===== config.mk =====
export PLATFORM = ihp-sg13g2
export DESIGN_NAME = sample_pwm_dac
export DESIGN_NICKNAME = d
export VERILOG_FILES = /design/src/rtl/sample_pwm_dac_pkg.sv /design/src/rtl/sample_pwm_dac_pwm_gen.sv /design/src/rtl/sample_pwm_dac.sv
export SDC_FILE = /design/constraint.sdc
export NUM_CORES = 1
export LEC_CHECK = 0
export BUFFER_PORTS_ARGS = -buffer_cell sg13g2_buf_2
export CAP_MARGIN = 40
export CORE_ASPECT_RATIO = 1.5
export CORE_MARGIN = 25
export CORE_UTILIZATION = 23
export CTS_BUF_LIST = sg13g2_buf_8 sg13g2_buf_16
export DETAILED_ROUTE_END_ITERATION = 12
export PLACE_DENSITY_LB_ADDON = 0.3
export SLEW_MARGIN = 20
export SYNTH_ARGS = -nofsm -noshare
export SYNTH_HDL_FRONTEND = slang
export SYNTH_SLANG_ARGS = --single-unit

===== constraint.sdc =====
create_clock -name clk -period 1.1 [get_ports clk]
set_clock_uncertainty 0.2 [all_clocks]
set_input_delay 0 -clock clk [delete_from_list [all_inputs] [get_ports clk]]
set_output_delay 0 -clock clk [all_outputs]
set_load 0.1 [all_outputs]

===== src/rtl/sample_pwm_dac_pkg.sv =====
// Shared speech-path constants and sample type, used by the sequencer, ROM and DAC.
package sample_pwm_dac_pkg;

   localparam int unsigned SAMPLE_DIV = 12500;
   localparam int unsigned PWM_BITS   = 8;
   localparam int unsigned MIDSCALE   = 2 ** (PWM_BITS - 1);

   typedef logic [PWM_BITS-1:0] sample_t;

endpackage


===== src/rtl/sample_pwm_dac_pwm_gen.sv =====
// Free-running PWM modulator; duty is reloaded only at the frame wrap so edges never glitch.
module sample_pwm_dac_pwm_gen (
   input  logic                                   clk,
   input  logic                                   rst_n,
   input  logic [sample_pwm_dac_pkg::PWM_BITS-1:0] active,
   output logic                                   pwm_out
);
   import sample_pwm_dac_pkg::*;

   sample_t pwm_cnt;
   sample_t duty;

   always_ff @(posedge clk or negedge rst_n) begin
      if (!rst_n) begin
         pwm_cnt <= '0;
         duty    <= sample_t'(MIDSCALE);
         pwm_out <= 1'b0;
      end else begin
         pwm_cnt <= pwm_cnt + sample_t'(1);
         if (pwm_cnt == '1) begin
            duty <= active;
         end
         pwm_out <= (pwm_cnt < duty);
      end
   end

endmodule


===== src/rtl/sample_pwm_dac.sv =====
// Sample-period timer, hold/active double buffer, underrun flag and amplifier control
// in front of the PWM modulator.
module sample_pwm_dac #(
   parameter int unsigned SAMPLE_DIV = sample_pwm_dac_pkg::SAMPLE_DIV
) (
   input  logic                                   clk,
   input  logic                                   rst_n,
   input  logic [sample_pwm_dac_pkg::PWM_BITS-1:0] sample_in,
   input  logic                                   sample_capture,
   input  logic                                   busy,
   input  logic                                   underrun_clr,
   output logic                                   period_expired,
   output logic                                   pwm_out,
   output logic                                   amp_en,
   output logic                                   underrun
);
   import sample_pwm_dac_pkg::*;

   localparam int unsigned CNT_W = (SAMPLE_DIV > 1) ? $clog2(SAMPLE_DIV) : 1;
   localparam sample_t     MID   = sample_t'(MIDSCALE);

   logic [CNT_W-1:0] period_cnt;
   sample_t          hold;
   sample_t          active;
   logic             hold_valid;
   logic             underrun_set_c;

   // A boundary with nothing fresh while an utterance runs is an underrun.
   assign underrun_set_c = period_expired & ~hold_valid & busy;

   always_ff @(posedge clk or negedge rst_n) begin
      if (!rst_n) begin
         period_cnt     <= '0;
         period_expired <= 1'b0;
      end else begin
         period_expired <= (period_cnt == CNT_W'(SAMPLE_DIV - 1));
         if (period_cnt == CNT_W'(SAMPLE_DIV - 1)) begin
            period_cnt <= '0;
         end else begin
            period_cnt <= period_cnt + CNT_W'(1);
         end
      end
   end

   // Transfer reads pre-edge hold; a coincident capture refills hold for the next period.
   always_ff @(posedge clk or negedge rst_n) begin
      if (!rst_n) begin
         hold       <= MID;
         hold_valid <= 1'b0;
         active     <= MID;
      end else begin
         if (sample_capture) begin
            hold       <= sample_in;
            hold_valid <= 1'b1;
         end else if (period_expired) begin
            hold_valid <= 1'b0;
         end
         if (period_expired) begin
            if (hold_valid) begin
               active <= hold;
            end else if (!busy) begin
               active <= MID;
            end
         end
      end
   end

   always_ff @(posedge clk or negedge rst_n) begin
      if (!rst_n) begin
         underrun <= 1'b0;
         amp_en   <= 1'b0;
      end else begin
         if (underrun_set_c) begin
            underrun <= 1'b1;
         end else if (underrun_clr) begin
            underrun <= 1'b0;
         end
         if (busy) begin
            amp_en <= 1'b1;
         end else if (period_expired) begin
            amp_en <= 1'b0;
         end
      end
   end

   sample_pwm_dac_pwm_gen u_pwm_gen (
      .clk     (clk),
      .rst_n   (rst_n),
      .active  (active),
      .pwm_out (pwm_out)
   );

endmodule


# After elaboration in Yosys (flattened, before gate mapping)
# Cells that the tools add are included.
[totals] out_inout_bits=4 register_bits=51 wordCells=31 input_bits=13
[op_classes] reduce_logical=4 n_addsub=2 eq_ne=3 n_bitwise=3 n_lt_le_gt_ge=1 mux=8
[ops] cell="$mux W8" count=2
[ops] cell="$add A14 B1 Y14 const B" count=1
[ops] cell="$eq A14 B14 Y1 const B" count=1
[ops] cell="$mux W14" count=1
[ops] cell="$add A8 B1 Y8 const B" count=1
[ops] cell="$eq A8 B8 Y1 const B" count=1
[ops] cell="$lt A8 B8 Y1" count=1
[ops] cell="$reduce_bool A2 Y1" count=3
[ops] cell="$mux W1" count=5
[ops] cell="$and A1 B1 Y1" count=2
[ops] cell="$ne A2 B1 Y1 const B" count=1
[ops] cell="$reduce_and A2 Y1" count=1
[ops] cell="$not A1 Y1" count=1

# Longest topological paths before layout
# Gate-level depths: netlist of the first run.
[depth] ltp_word=4 depth_mapped=5 ltp_nobuf=4

# Hierarchy
# Synthesis of the first run repeated with hierarchy kept, for this count alone.
[unflattened] cells_unflattened=182 hier_area_um2=3922.4
[by_module_without_submodules] mod="sample_pwm_dac" seq_area_each_um2=1665.6 area_per_inst_um2=2539.9 n_inst=1 cells_per_inst=116
[by_module_without_submodules] mod="sample_pwm_dac_pwm_gen" seq_area_each_um2=832.8 area_per_inst_um2=1382.6 n_inst=1 cells_per_inst=66

# Worst setup path before layout of the first run
# Ideal clock, no wire load.
[synth_path] path_type="flip-flop to flip-flop" start="reg period_expired" end="reg active[0]" path_buffers=1 stages_incl_launch_ff=5 setup_ns=0.116 t_arrival_ns=0.882 path_slack_ns=-0.098 cell_sequence="dfrbpq_1 -> and2_1 -> buf_1 -> a22oi_1 -> inv_1"
[synth_between] elab_chain_len=1
[synth_lines] element="from (decl)" line_no="sample_pwm_dac.sv:12" text="output logic period_expired,"
[synth_lines] element="from (signal assigned)" line_no="sample_pwm_dac.sv:36" text="period_expired <= (period_cnt == CNT_W'(SAMPLE_DIV - 1));"
[synth_lines] element="$reduce_and A2 Y1 (no line)"
[synth_lines] element="to (signal assigned)" line_no="sample_pwm_dac.sv:60" text="active <= hold;"
[synth_lines] element="to (decl)" line_no="sample_pwm_dac.sv:24" text="sample_t active;"
# No other way between the ends.
# A chain may end at the register's enable or synchronous reset.

# Worst setup path after layout of the first run
[layout_path] start="reg u_pwm_gen.pwm_cnt[3]" end="reg u_pwm_gen.duty[1]"
[layout_between] elab_chain_len=1
[layout_lines] element="from (decl)" line_no="sample_pwm_dac_pwm_gen.sv:10" text="sample_t pwm_cnt;"
[layout_lines] element="from (signal assigned)" line_no="sample_pwm_dac_pwm_gen.sv:19" text="pwm_cnt <= pwm_cnt + sample_t'(1);"
[layout_lines] element="$eq A8 B8 Y1" line_no="sample_pwm_dac_pwm_gen.sv:20" text="if (pwm_cnt == '1) begin"
[layout_lines] element="to (signal assigned)" line_no="sample_pwm_dac_pwm_gen.sv:16" text="duty <= sample_t'(MIDSCALE);"
[layout_lines] element="to (signal assigned)" line_no="sample_pwm_dac_pwm_gen.sv:21" text="duty <= active;"
[layout_lines] element="to (decl)" line_no="sample_pwm_dac_pwm_gen.sv:11" text="sample_t duty;"
# No other way between the ends.

==> summary.md, run 1 <==
| Metric | Value |
|---|---|
| Boundary Pins | `17` |
| Post-DP HPWL | `4381 um` |
| Starting Density | `23.91%` |
| Setup WS post-layout | `-47.56 ps` |
| Initial antenna violation count | `0` |
| Post-route ant nets | `0` |
| Net Count, Synth | `194` |
| Fin cells | `267` |
| # diodes | `0` |
| Worst endpoint required time | `960 ps` |
| Root buf cell | `buf_8` |
| # Taps | `0` |
| Yosys warns | `1` |
| Leakage | `0.7343 uW` |
| Avg Cell Area, Syn | `21.62 sq um` |
| Worst Setup End Kind | `flop` |
| First drt pass iteration count | `4` |
| Remaining DRCs | `0` |
| Die height | `209.8 um` |
| Status | `finished with violations` |
| Vias/cell | `5.517` |
| RSZ-0062 raised after global routing | `true` |
| Max-fanout violation count | `0` |
| Final-report max-slew violation count | `0` |
| Clock-pin slew on the worst setup and hold paths | `30 ps` |
| Slew HR | `91.33%` |
| Share of cells above drive strength 1 | `23.60%` |
| Final instance area | `5008 sq um` |
| Total Power | `3710 uW` |
| Final Cycle Share | `104.3%` |
| Commonest cells after routing, fill and taps aside | `42 x dfrbpq_1, 28 x buf_2, 25 x inv_1` |
| Post-Syn Area | `3914 sq um` |
| Period minus WS final | `1148 ps` |
| # fillers | `1,089` |
| Cell Pwr Density | `740.8 nW/um^2` |
| Pin count of the biggest net entering global routing | `9` |
| Num rows | `41` |
| Deepest clock path buffer count | `2` |
| Clock Latency Late Sink | `180 ps` |
| Die Width | `156.5 um` |
| GRT overflow | `0` |
| Final net count | `275` |
| CTS buffer count | `9` |
| Setup CP Type | `reg2reg` |
| Peak supply drop | `6106 uV` |
| Initial DRC count | `71` |
| Fmax | `871.4 MHz` |
| Vias in the first global route | `1,563` |
| Failing checks | `setup timing` |
| Hold Crit Class | `in2reg` |
| First-pass GRT wire length | `9619 um` |
| Most common cell after layout, fill and taps aside | `dfrbpq_1` |
| Synth Instances | `181` |
| CTS tree | `done` |
| Placed cells | `227` |
| Worst Tran Pin Value | `217.3 ps` |
| Area Overhead vs Synth | `27.96%` |
| Startpoint class of the critical path | `flop` |
| Core area | `16,370 sq um` |
| Register area share after synthesis | `63.84%` |
| Hold Violations, Final | `0` |
| Count of clock tree sinks | `51` |
| Drt wl/cell | `22.13 um` |
| H-tree levels | `3` |
| GRT Total Usage | `2.717%` |
| Die area | `32,830 sq um` |
| Placed inst area | `4315 sq um` |
| Arr. time, crit path | `1010 ps` |
| # Max-Cap Violations | `0` |
| Worst-path fanout max | `8` |
| Gpl congestion | `0.4618` |
| Drt total wl | `5910 um` |
| Vias | `1,473` |
| Final setup viols | `8` |
| Port buffer count | `16` |
| Flops & latches, synth | `51` |
| Distinct cells, synth | `25` |
flip-flops by register name, indices dropped and copies added (netlist names):
signal,count
hold_valid,1
period_cnt,14
underrun,1
active,8
amp_en,1
u_pwm_gen.duty,8
u_pwm_gen.pwm_out,1
hold,8
u_pwm_gen.pwm_cnt,8
period_expired,1
cell usage after synthesis:
cell      count  area [sq um]
nor3_1        2         18.14
or2_1         2         18.14
xnor2_1      10         145.2
o21ai_1       4         36.29
a21oi_1       4         36.29
and2_1        1         9.072
buf_4         1         14.52
nand4_1       7         76.20
a22oi_1       8         86.79
a221oi_1      3         43.55
nor2_1        7         50.80
and4_1        3         43.55
nor2b_1       5         45.36
nand2b_1      4         36.29
a21o_1        2         25.40
nand2_1      10         72.58
dfrbpq_1     51          2498
buf_1         3         21.77
inv_1        18         97.98
and2_2        1         10.89
nor4_1        2         21.77
mux2_1       17         308.4
nand3b_1      2         25.40
xor2_1        8         116.1
nand3_1       6         54.43
worst max-delay path, cell delays in order, from the launching register on:
cell,delay (ps)
dfrbpq_2,180
and4_1,180
and2_2,110
nand4_1,90
buf_4,130
mux2_1,140
final timing paths:
path | from | to | slack [ps] | cells past startpoint
worst max-delay path | u_pwm_gen.pwm_cnt[3]$_DFF_PN0_ | u_pwm_gen.duty[1]$_DFFE_PN0P_ | -50 | 5
worst min-delay path | sample_capture | hold[5]$_DFFE_PN0P_ | 30 | 3
worst max register to register | u_pwm_gen.pwm_cnt[3]$_DFF_PN0_ | u_pwm_gen.duty[1]$_DFFE_PN0P_ | -50 | 5
worst min register to register | period_cnt[11]$_DFF_PN0_ | period_cnt[11]$_DFF_PN0_ | 90 | 1
max in group asynchronous | rst_n | u_pwm_gen.pwm_cnt[1]$_DFF_PN0_ | 180 | 4
min in group asynchronous | rst_n | active[6]$_DFFE_PN0P_ | 240 | 2
where the power goes:
part | internal, uW | total (uW) | switching, uW
clock | 621 | 1080 | 462
sequential | 2490 | 2500 | 9.45
combinational | 80.8 | 123 | 42.4
total | 3190 | 3710 | 514
cell type report:
class	instances	area (sq um)	area share, %
Sequential cell	51	2515	50.22
Clock buffer	9	212.3	4.239
Timing Repair Buffer	74	798.3	15.94
Clock inverter	7	38.10	0.7609
Inverter	18	97.98	1.957
Multi-Input combinational cell	108	1346	26.88
per-layer routing:
| metal | track usage, % | wire length [um] |
|---|---|---|
| Metal5 | 0 | 0 |
| Metal3 | 3.968 | 2323 |
| Metal2 | 7.224 | 3551 |
| Metal4 | 0 | 35 |
cells by family after synthesis:
family                    count (synthesis)  synth area share, %
and+or+nand+nor                          52                12.33
DFF                                      51                63.84
buffers and inverters                    22                3.431
AOI/OAI and AO/OA                        21                5.834
xor gates and xnor gates                 18                6.676
muxes                                    17                7.882
stage by stage:
stage	hold WS [ps]	setup TNS, ps	util [%]	worst slack (ps)
floorplan	-127.9	-271.6	-	-34.01
global placement	-62.06	-533.3	26.36	-63.98
detailed placement	-60.26	-518.0	26.36	-61.00
CTS	29.99	-526.6	30.04	-74.59
global route	39.64	-945.6	30.60	-104.8
finish	31.60	-322.9	30.60	-47.56
repair_timing:
| item | 4_1_cts | 5_1_grt |
|---|---|---|
| endpoints found under the hold margin | 19 | 0 |
| setup buffers | 2 | 6 |
| gates resized for setup | 5 | 21 |
| setup endpoints to repair | 13 | 23 |
| hold buffers | 19 | 0 |
| pin swaps | 4 | 17 |
Note: power is estimated with default switching activity, not from simulation.
==> inputs of run 2 (changes only) <==
==> constraint.sdc (replaced) <==
create_clock -name clk -period 1.1 [get_ports clk]
set_clock_uncertainty 0.2 [all_clocks]
set_input_delay 0.11 -clock clk [delete_from_list [all_inputs] [get_ports clk]]
set_output_delay 0.11 -clock clk [all_outputs]
set_load 0.1 [all_outputs]
==> run 2 against run 1 <==
- total power decreased by 0.88%
- critical path depth unchanged
- sequential power about the same
- the run still ends with setup timing unresolved
- utilization decreased by 0.80 points
- via count decreased by 2.4%
- critical path type unchanged
==> summary.md, run 2 (synthesis gave the netlist of run 1 again) <==
| Metric | Value |
|---|---|
| Final Cycle Share | `103.9%` |
| Clock Power Share | `29.2%` |
| Vias | `1,437` |
| Vias/cell | `5.548` |
| Setup WS post-layout | `-42.87 ps` |
| Final instance area | `4877 sq um` |
| Port buffer count | `16` |
| Final setup viols | `9` |
| Initial antenna violation count | `0` |
| Fmax | `875.0 MHz` |
| # Taps | `0` |
| Sw Share | `13.75%` |
| Drt total wl | `6090 um` |
| Pin count of the biggest net entering global routing | `9` |
| First drt pass iteration count | `4` |
| Internal Pwr Total | `3170 uW` |
| Deepest clock path buffer count | `2` |
| Hold Violations, Final | `0` |
| Vias in the first global route | `1,578` |
| Die area | `32,830 sq um` |
| Crit path max-delay cell type | `dfrbpq_2` |
| Leakage | `0.7387 uW` |
| GRT overflow | `0` |
| Clock Latency Late Sink | `170 ps` |
| Slew HR | `90.06%` |
| Worst endpoint required time | `960 ps` |
| Hold Path Depth | `1` |
| # fillers | `1,103` |
| Status | `finished with violations` |
| Max-fanout violation count | `0` |
| Post-route ant nets | `0` |
| Root buf cell | `buf_8` |
| Starting Density | `23.91%` |
| Die height | `209.8 um` |
| Gpl congestion | `0.4619` |
| Die Width | `156.5 um` |
| Worst r2r path cells | `5` |
| Combinational Power Share | `2.7%` |
| Drt wl/cell | `23.51 um` |
| CTS tree | `done` |
| CTS buffer count | `9` |
| Clock-pin slew on the worst setup and hold paths | `30 ps` |
| Placed inst area | `4329 sq um` |
| Area Overhead vs Synth | `24.62%` |
| Largest register FFs | `14` |
| Initial DRC count | `48` |
| H-tree levels | `3` |
| Final-report max-slew violation count | `0` |
| Worst-path fanout max | `8` |
| Post-DP HPWL | `4595 um` |
| Core area | `16,370 sq um` |
| Num rows | `41` |
| Final net count | `268` |
| Cell Chain, Critical Path | `and4_1 -> and2_2 -> nand4_1 -> buf_4 -> mux2_1` |
| Most common cell after layout, fill and taps aside | `dfrbpq_1` |
| Switching pwr | `505.7 uW` |
| Period minus WS final | `1143 ps` |
| RSZ-0062 raised after global routing | `true` |
| # diodes | `0` |
| Share of cells above drive strength 1 | `20.46%` |
| Arr. time, crit path | `1000 ps` |
| Count of clock tree sinks | `51` |
| Cell Pwr Density | `753.9 nW/um^2` |
| Total Power | `3677 uW` |
| Remaining DRCs | `0` |
| Dpl ws | `-52.89 ps` |
| Crit-path max cell delay | `180 ps` |
| Worst Setup End Kind | `flop` |
| Failing checks | `setup timing` |
| First-pass GRT wire length | `10,120 um` |
| Post-route setup TNS | `-291.1 ps` |
| Boundary Pins | `17` |
| Most flop-heavy register | `period_cnt` |
| Worst Tran Pin Value | `249.3 ps` |
| Setup CP Type | `reg2reg` |
| # Max-Cap Violations | `0` |
| Sequential power share | `68.1%` |
| Commonest cells after routing, fill and taps aside | `40 x dfrbpq_1, 31 x buf_1, 24 x inv_1` |
| Hold Crit Class | `reg2reg` |
| GRT Total Usage | `2.823%` |
| Peak supply drop | `7557 uV` |
| Startpoint class of the critical path | `flop` |
-- run 2: changes by cell type in the layout (fill, tap and decap cells not counted), sizes merged --
| cell | delta |
|---|---|
| buf | -1 |
| inv | -1 |
| dlygate4sd3 | -6 |
-- run 2: worst paths after layout --
path | startpoint | to | slack (ps)
max | u_pwm_gen.pwm_cnt[1]$_DFF_PN0_ | u_pwm_gen.duty[7]$_DFFE_PN1P_ | -40
min | period_cnt[11]$_DFF_PN0_ | period_cnt[11]$_DFF_PN0_ | 90
max reg2reg | u_pwm_gen.pwm_cnt[1]$_DFF_PN0_ | u_pwm_gen.duty[7]$_DFFE_PN1P_ | -40
min reg2reg | period_cnt[11]$_DFF_PN0_ | period_cnt[11]$_DFF_PN0_ | 90
max in group asynchronous | rst_n | hold[1]$_DFFE_PN0P_ | 50
min in group asynchronous | rst_n | u_pwm_gen.duty[1]$_DFFE_PN0P_ | 330
-- run 2: layer usage --
layer / routed length, um / track usage, % / vias up
Metal3: 2364 / 4.184 / 7
Metal2: 3707 / 7.429 / 609
Metal4: 18 / 0 / 0
Metal1: - / - / 821
Metal5: 0 / 0 / -
-- run 2: worst max-delay path, delay by kind of cell, from the launching register on --
| kind | cells | cell delay [ps] |
|---|---|---|
| muxes | 1 | 140 |
| buffers and inverters | 1 | 130 |
| and+or+nand+nor | 3 | 370 |
| DFF | 1 | 180 |
-- run 2: repair_timing --
item                                    in CTS  in global routing
endpoints found under the hold margin       12                  0
hold buffers                                12                  0
endpoints found under the setup margin      12                 28
gates resized for setup                      6                 13
setup buffers                                2                  3
pin swaps                                    5                 15
-- run 2: power by group through the flow --
stage          Clock (uW)  Combinational, uW  Sequential (uW)
6_report             1070               99.6             2500
5_1_grt              1180                110             2500
4_1_cts              1110                103             2500
3_5_place_dp            0               76.0             2520
3_3_place_gp            0               75.2             2520
2_1_floorplan           0               21.2             2520
-- run 2: layout make-up --
type	instances	area [sq um]	share of cell area (%)
Clock inverter	6	32.66	0.6696
Timing Repair Buffer	67	684.0	14.03
Sequential cell	51	2518	51.64
Clock buffer	9	212.3	4.353
Multi-Input combinational cell	108	1332	27.31
Inverter	18	97.98	2.009
-- run 2: through the flow --
stage	util (%)	hold WS (ps)	cells
global placement	26.45	45.89	229
CTS	29.41	97.71	258
global route	29.80	105.3	259
floorplan	-	-17.88	181
detailed placement	26.45	48.14	229
finish	29.80	87.45	259
==> inputs of run 3 (changes only) <==
Settings changed: MAX_ROUTING_LAYER from default to Metal4.
==> run 3 against run 2 <==
- clock-buffer cell count stayed put
- clock power hardly changed
- wire length is 0.72% higher
- sequential cell count stayed put
- critical path type unchanged
- worst hold slack hardly changed
- cell area hardly changed
- sequential power hardly changed
- critical endpoint unchanged
- combinational power hardly changed
- register-to-register slack hardly changed
- the run still ends with setup timing unresolved
- non-clock buffer count stayed put
- setup slack worse by 4.3 ps
==> summary.md, run 3 (synthesis gave the netlist of run 1 again) <==
| Metric | Value |
|---|---|
| Deepest clock path buffer count | `2` |
| Reg2reg setup slack | `-50 ps` |
| Leakage | `0.7390 uW` |
| Max-fanout violation count | `0` |
| Remaining DRCs | `0` |
| Status | `finished with violations` |
| Num rows | `41` |
| Placed cells | `229` |
| Final hold slack | `86.99 ps` |
| Initial antenna violation count | `0` |
| Worst Hold Endpoint | `period_cnt[11]$_DFF_PN0_` |
| GRT Total Usage | `3.900%` |
| Final-report max-slew violation count | `0` |
| Source of the worst hold timing path | `period_cnt[11]$_DFF_PN0_` |
| Pin count of the biggest net entering global routing | `9` |
| Metal3 wire length | `2401 um` |
| # diodes | `0` |
| RSZ-0062 raised after global routing | `true` |
| Clock-pin slew on the worst setup and hold paths | `30 ps` |
| Fin cells | `259` |
| Post-route ant nets | `0` |
| First drt pass iteration count | `4` |
| Reg area | `2518 sq um` |
| Slew HR | `89.78%` |
| Drt wl/cell | `23.68 um` |
| Starting Density | `23.91%` |
| R2r endpoint | `u_pwm_gen.duty[7]$_DFFE_PN1P_` |
| Post-DP HPWL | `4595 um` |
| Area of the multi-input gates | `1332 sq um` |
| Failing checks | `setup timing` |
| Post-layout util | `29.79%` |
| Worst-path fanout max | `8` |
| Worst endpoint required time | `960 ps` |
| Vias in the first global route | `1,596` |
| Port buffer count | `16` |
| Arr. time, crit path | `1000 ps` |
| Commonest cells after routing, fill and taps aside | `40 x dfrbpq_1, 32 x buf_1, 24 x inv_1` |
| Worst r2r path cells | `5` |
| Boundary Pins | `17` |
| Area Overhead vs Synth | `24.57%` |
| Final net count | `268` |
| Critical R2R Launch | `u_pwm_gen.pwm_cnt[3]$_DFF_PN0_` |
| Final setup viols | `9` |
| Drt total wl | `6134 um` |
| Period minus WS final | `1147 ps` |
| GRT overflow | `0` |
| Core area | `16,370 sq um` |
| Setup WS post-layout | `-47.19 ps` |
| Worst Setup End Kind | `flop` |
| CTS buffer count | `9` |
| Cell Pwr Density | `753.9 nW/um^2` |
| Largest register FFs | `14` |
| Clock Latency Late Sink | `170 ps` |
| Startpoint class of the critical path | `flop` |
| Vias/cell | `5.587` |
| Hold Violations, Final | `0` |
| Die area | `32,830 sq um` |
| CTS tree | `done` |
| Root buf cell | `buf_8` |
| Peak supply drop | `7547 uV` |
| Share of cells above drive strength 1 | `20.08%` |
| Gpl congestion | `0.5651` |
| Die height | `209.8 um` |
| Setup CP Type | `reg2reg` |
| Vias | `1,447` |
| # Taps | `0` |
| Wire length on Metal2 | `3701 um` |
| Most common cell after layout, fill and taps aside | `dfrbpq_1` |
| Hold Crit Class | `reg2reg` |
| Die Width | `156.5 um` |
| H-tree levels | `3` |
| # fillers | `1,102` |
| Routed wl Metal4 | `31 um` |
| Final Cycle Share | `104.3%` |
| First-pass GRT wire length | `10,150 um` |
| Fmax | `871.7 MHz` |
| Hold Path Depth | `1` |
| # Max-Cap Violations | `0` |
| Worst Tran Pin Value | `256.2 ps` |
| Initial DRC count | `49` |
| Count of clock tree sinks | `51` |
| Most flop-heavy register | `period_cnt` |
==> run 3: cell count changes in the layout (fill, tap and decap cells not counted) <==
cell	change
buf_2	-1
buf_1	+1
==> run 3: how the worst max path moves through the flow <==
| stage | startpoint | end | slack (ps) | depth (start not counted) |
|---|---|---|---|---|
| floorplan | u_pwm_gen.pwm_cnt[2]$_DFF_PN0_ | u_pwm_gen.duty[7]$_DFFE_PN1P_ | -30 | 5 |
| global placement | u_pwm_gen.pwm_cnt[3]$_DFF_PN0_ | u_pwm_gen.duty[6]$_DFFE_PN0P_ | -60 | 5 |
| detailed placement | u_pwm_gen.pwm_cnt[3]$_DFF_PN0_ | u_pwm_gen.duty[5]$_DFFE_PN0P_ | -50 | 5 |
| CTS | u_pwm_gen.pwm_cnt[1]$_DFF_PN0_ | u_pwm_gen.duty[7]$_DFFE_PN1P_ | -70 | 5 |
| global route | u_pwm_gen.pwm_cnt[3]$_DFF_PN0_ | u_pwm_gen.duty[7]$_DFFE_PN1P_ | -100 | 5 |
| finish | u_pwm_gen.pwm_cnt[3]$_DFF_PN0_ | u_pwm_gen.duty[7]$_DFFE_PN1P_ | -50 | 5 |
==> run 3: through the flow <==
step                      area [sq um]  TNS, ps  setup WS [ps]  power, uW
after floorplan                   3923   -271.6         -34.01       2542
after global placement            4329   -515.2         -62.41       2599
after detailed placement          4329   -465.2         -52.89       2600
after CTS                         4814   -486.9         -66.76       3718
after global routing              4875    -1051         -97.88       3797
final                             4875   -328.8         -47.19       3675
==> run 3: layout make-up <==
class	instances	area share (%)
inverters	18	2.010
clock inverters	6	0.6699
flip-flops and latches	51	51.66
multi-input cells	108	27.32
clock buffers	9	4.354
repair buffers	67	13.99
==> run 3: worst max-delay path, stage by stage (launching register included) <==
cell,delay (ps)
dfrbpq_2,180
and4_1,170
and2_2,110
nand4_1,90
buf_4,130
mux2_1,140
==> run 3: routing by layer <==
layer	GRT usage (%)	share of wire (%)	vias up
Metal5	-	0	-
Metal3	4.227	39	9
Metal4	0	0.51	0
Metal1	-	-	821
Metal2	7.388	60	617
==> run 3: power breakdown <==
part	internal, uW	total, uW	switching (uW)
Sequential	2490	2500	9.74
Combinational	58.6	99.6	40.9
Clock	618	1070	454
==> run 3: repair_timing <==
action | 4_1_cts | 5_1_grt
pin swaps | 5 | 15
setup endpoints to repair | 12 | 28
endpoints found under the hold margin | 12 | 0
resized for setup | 6 | 12
hold buffers | 12 | 0
setup buffers | 2 | 3
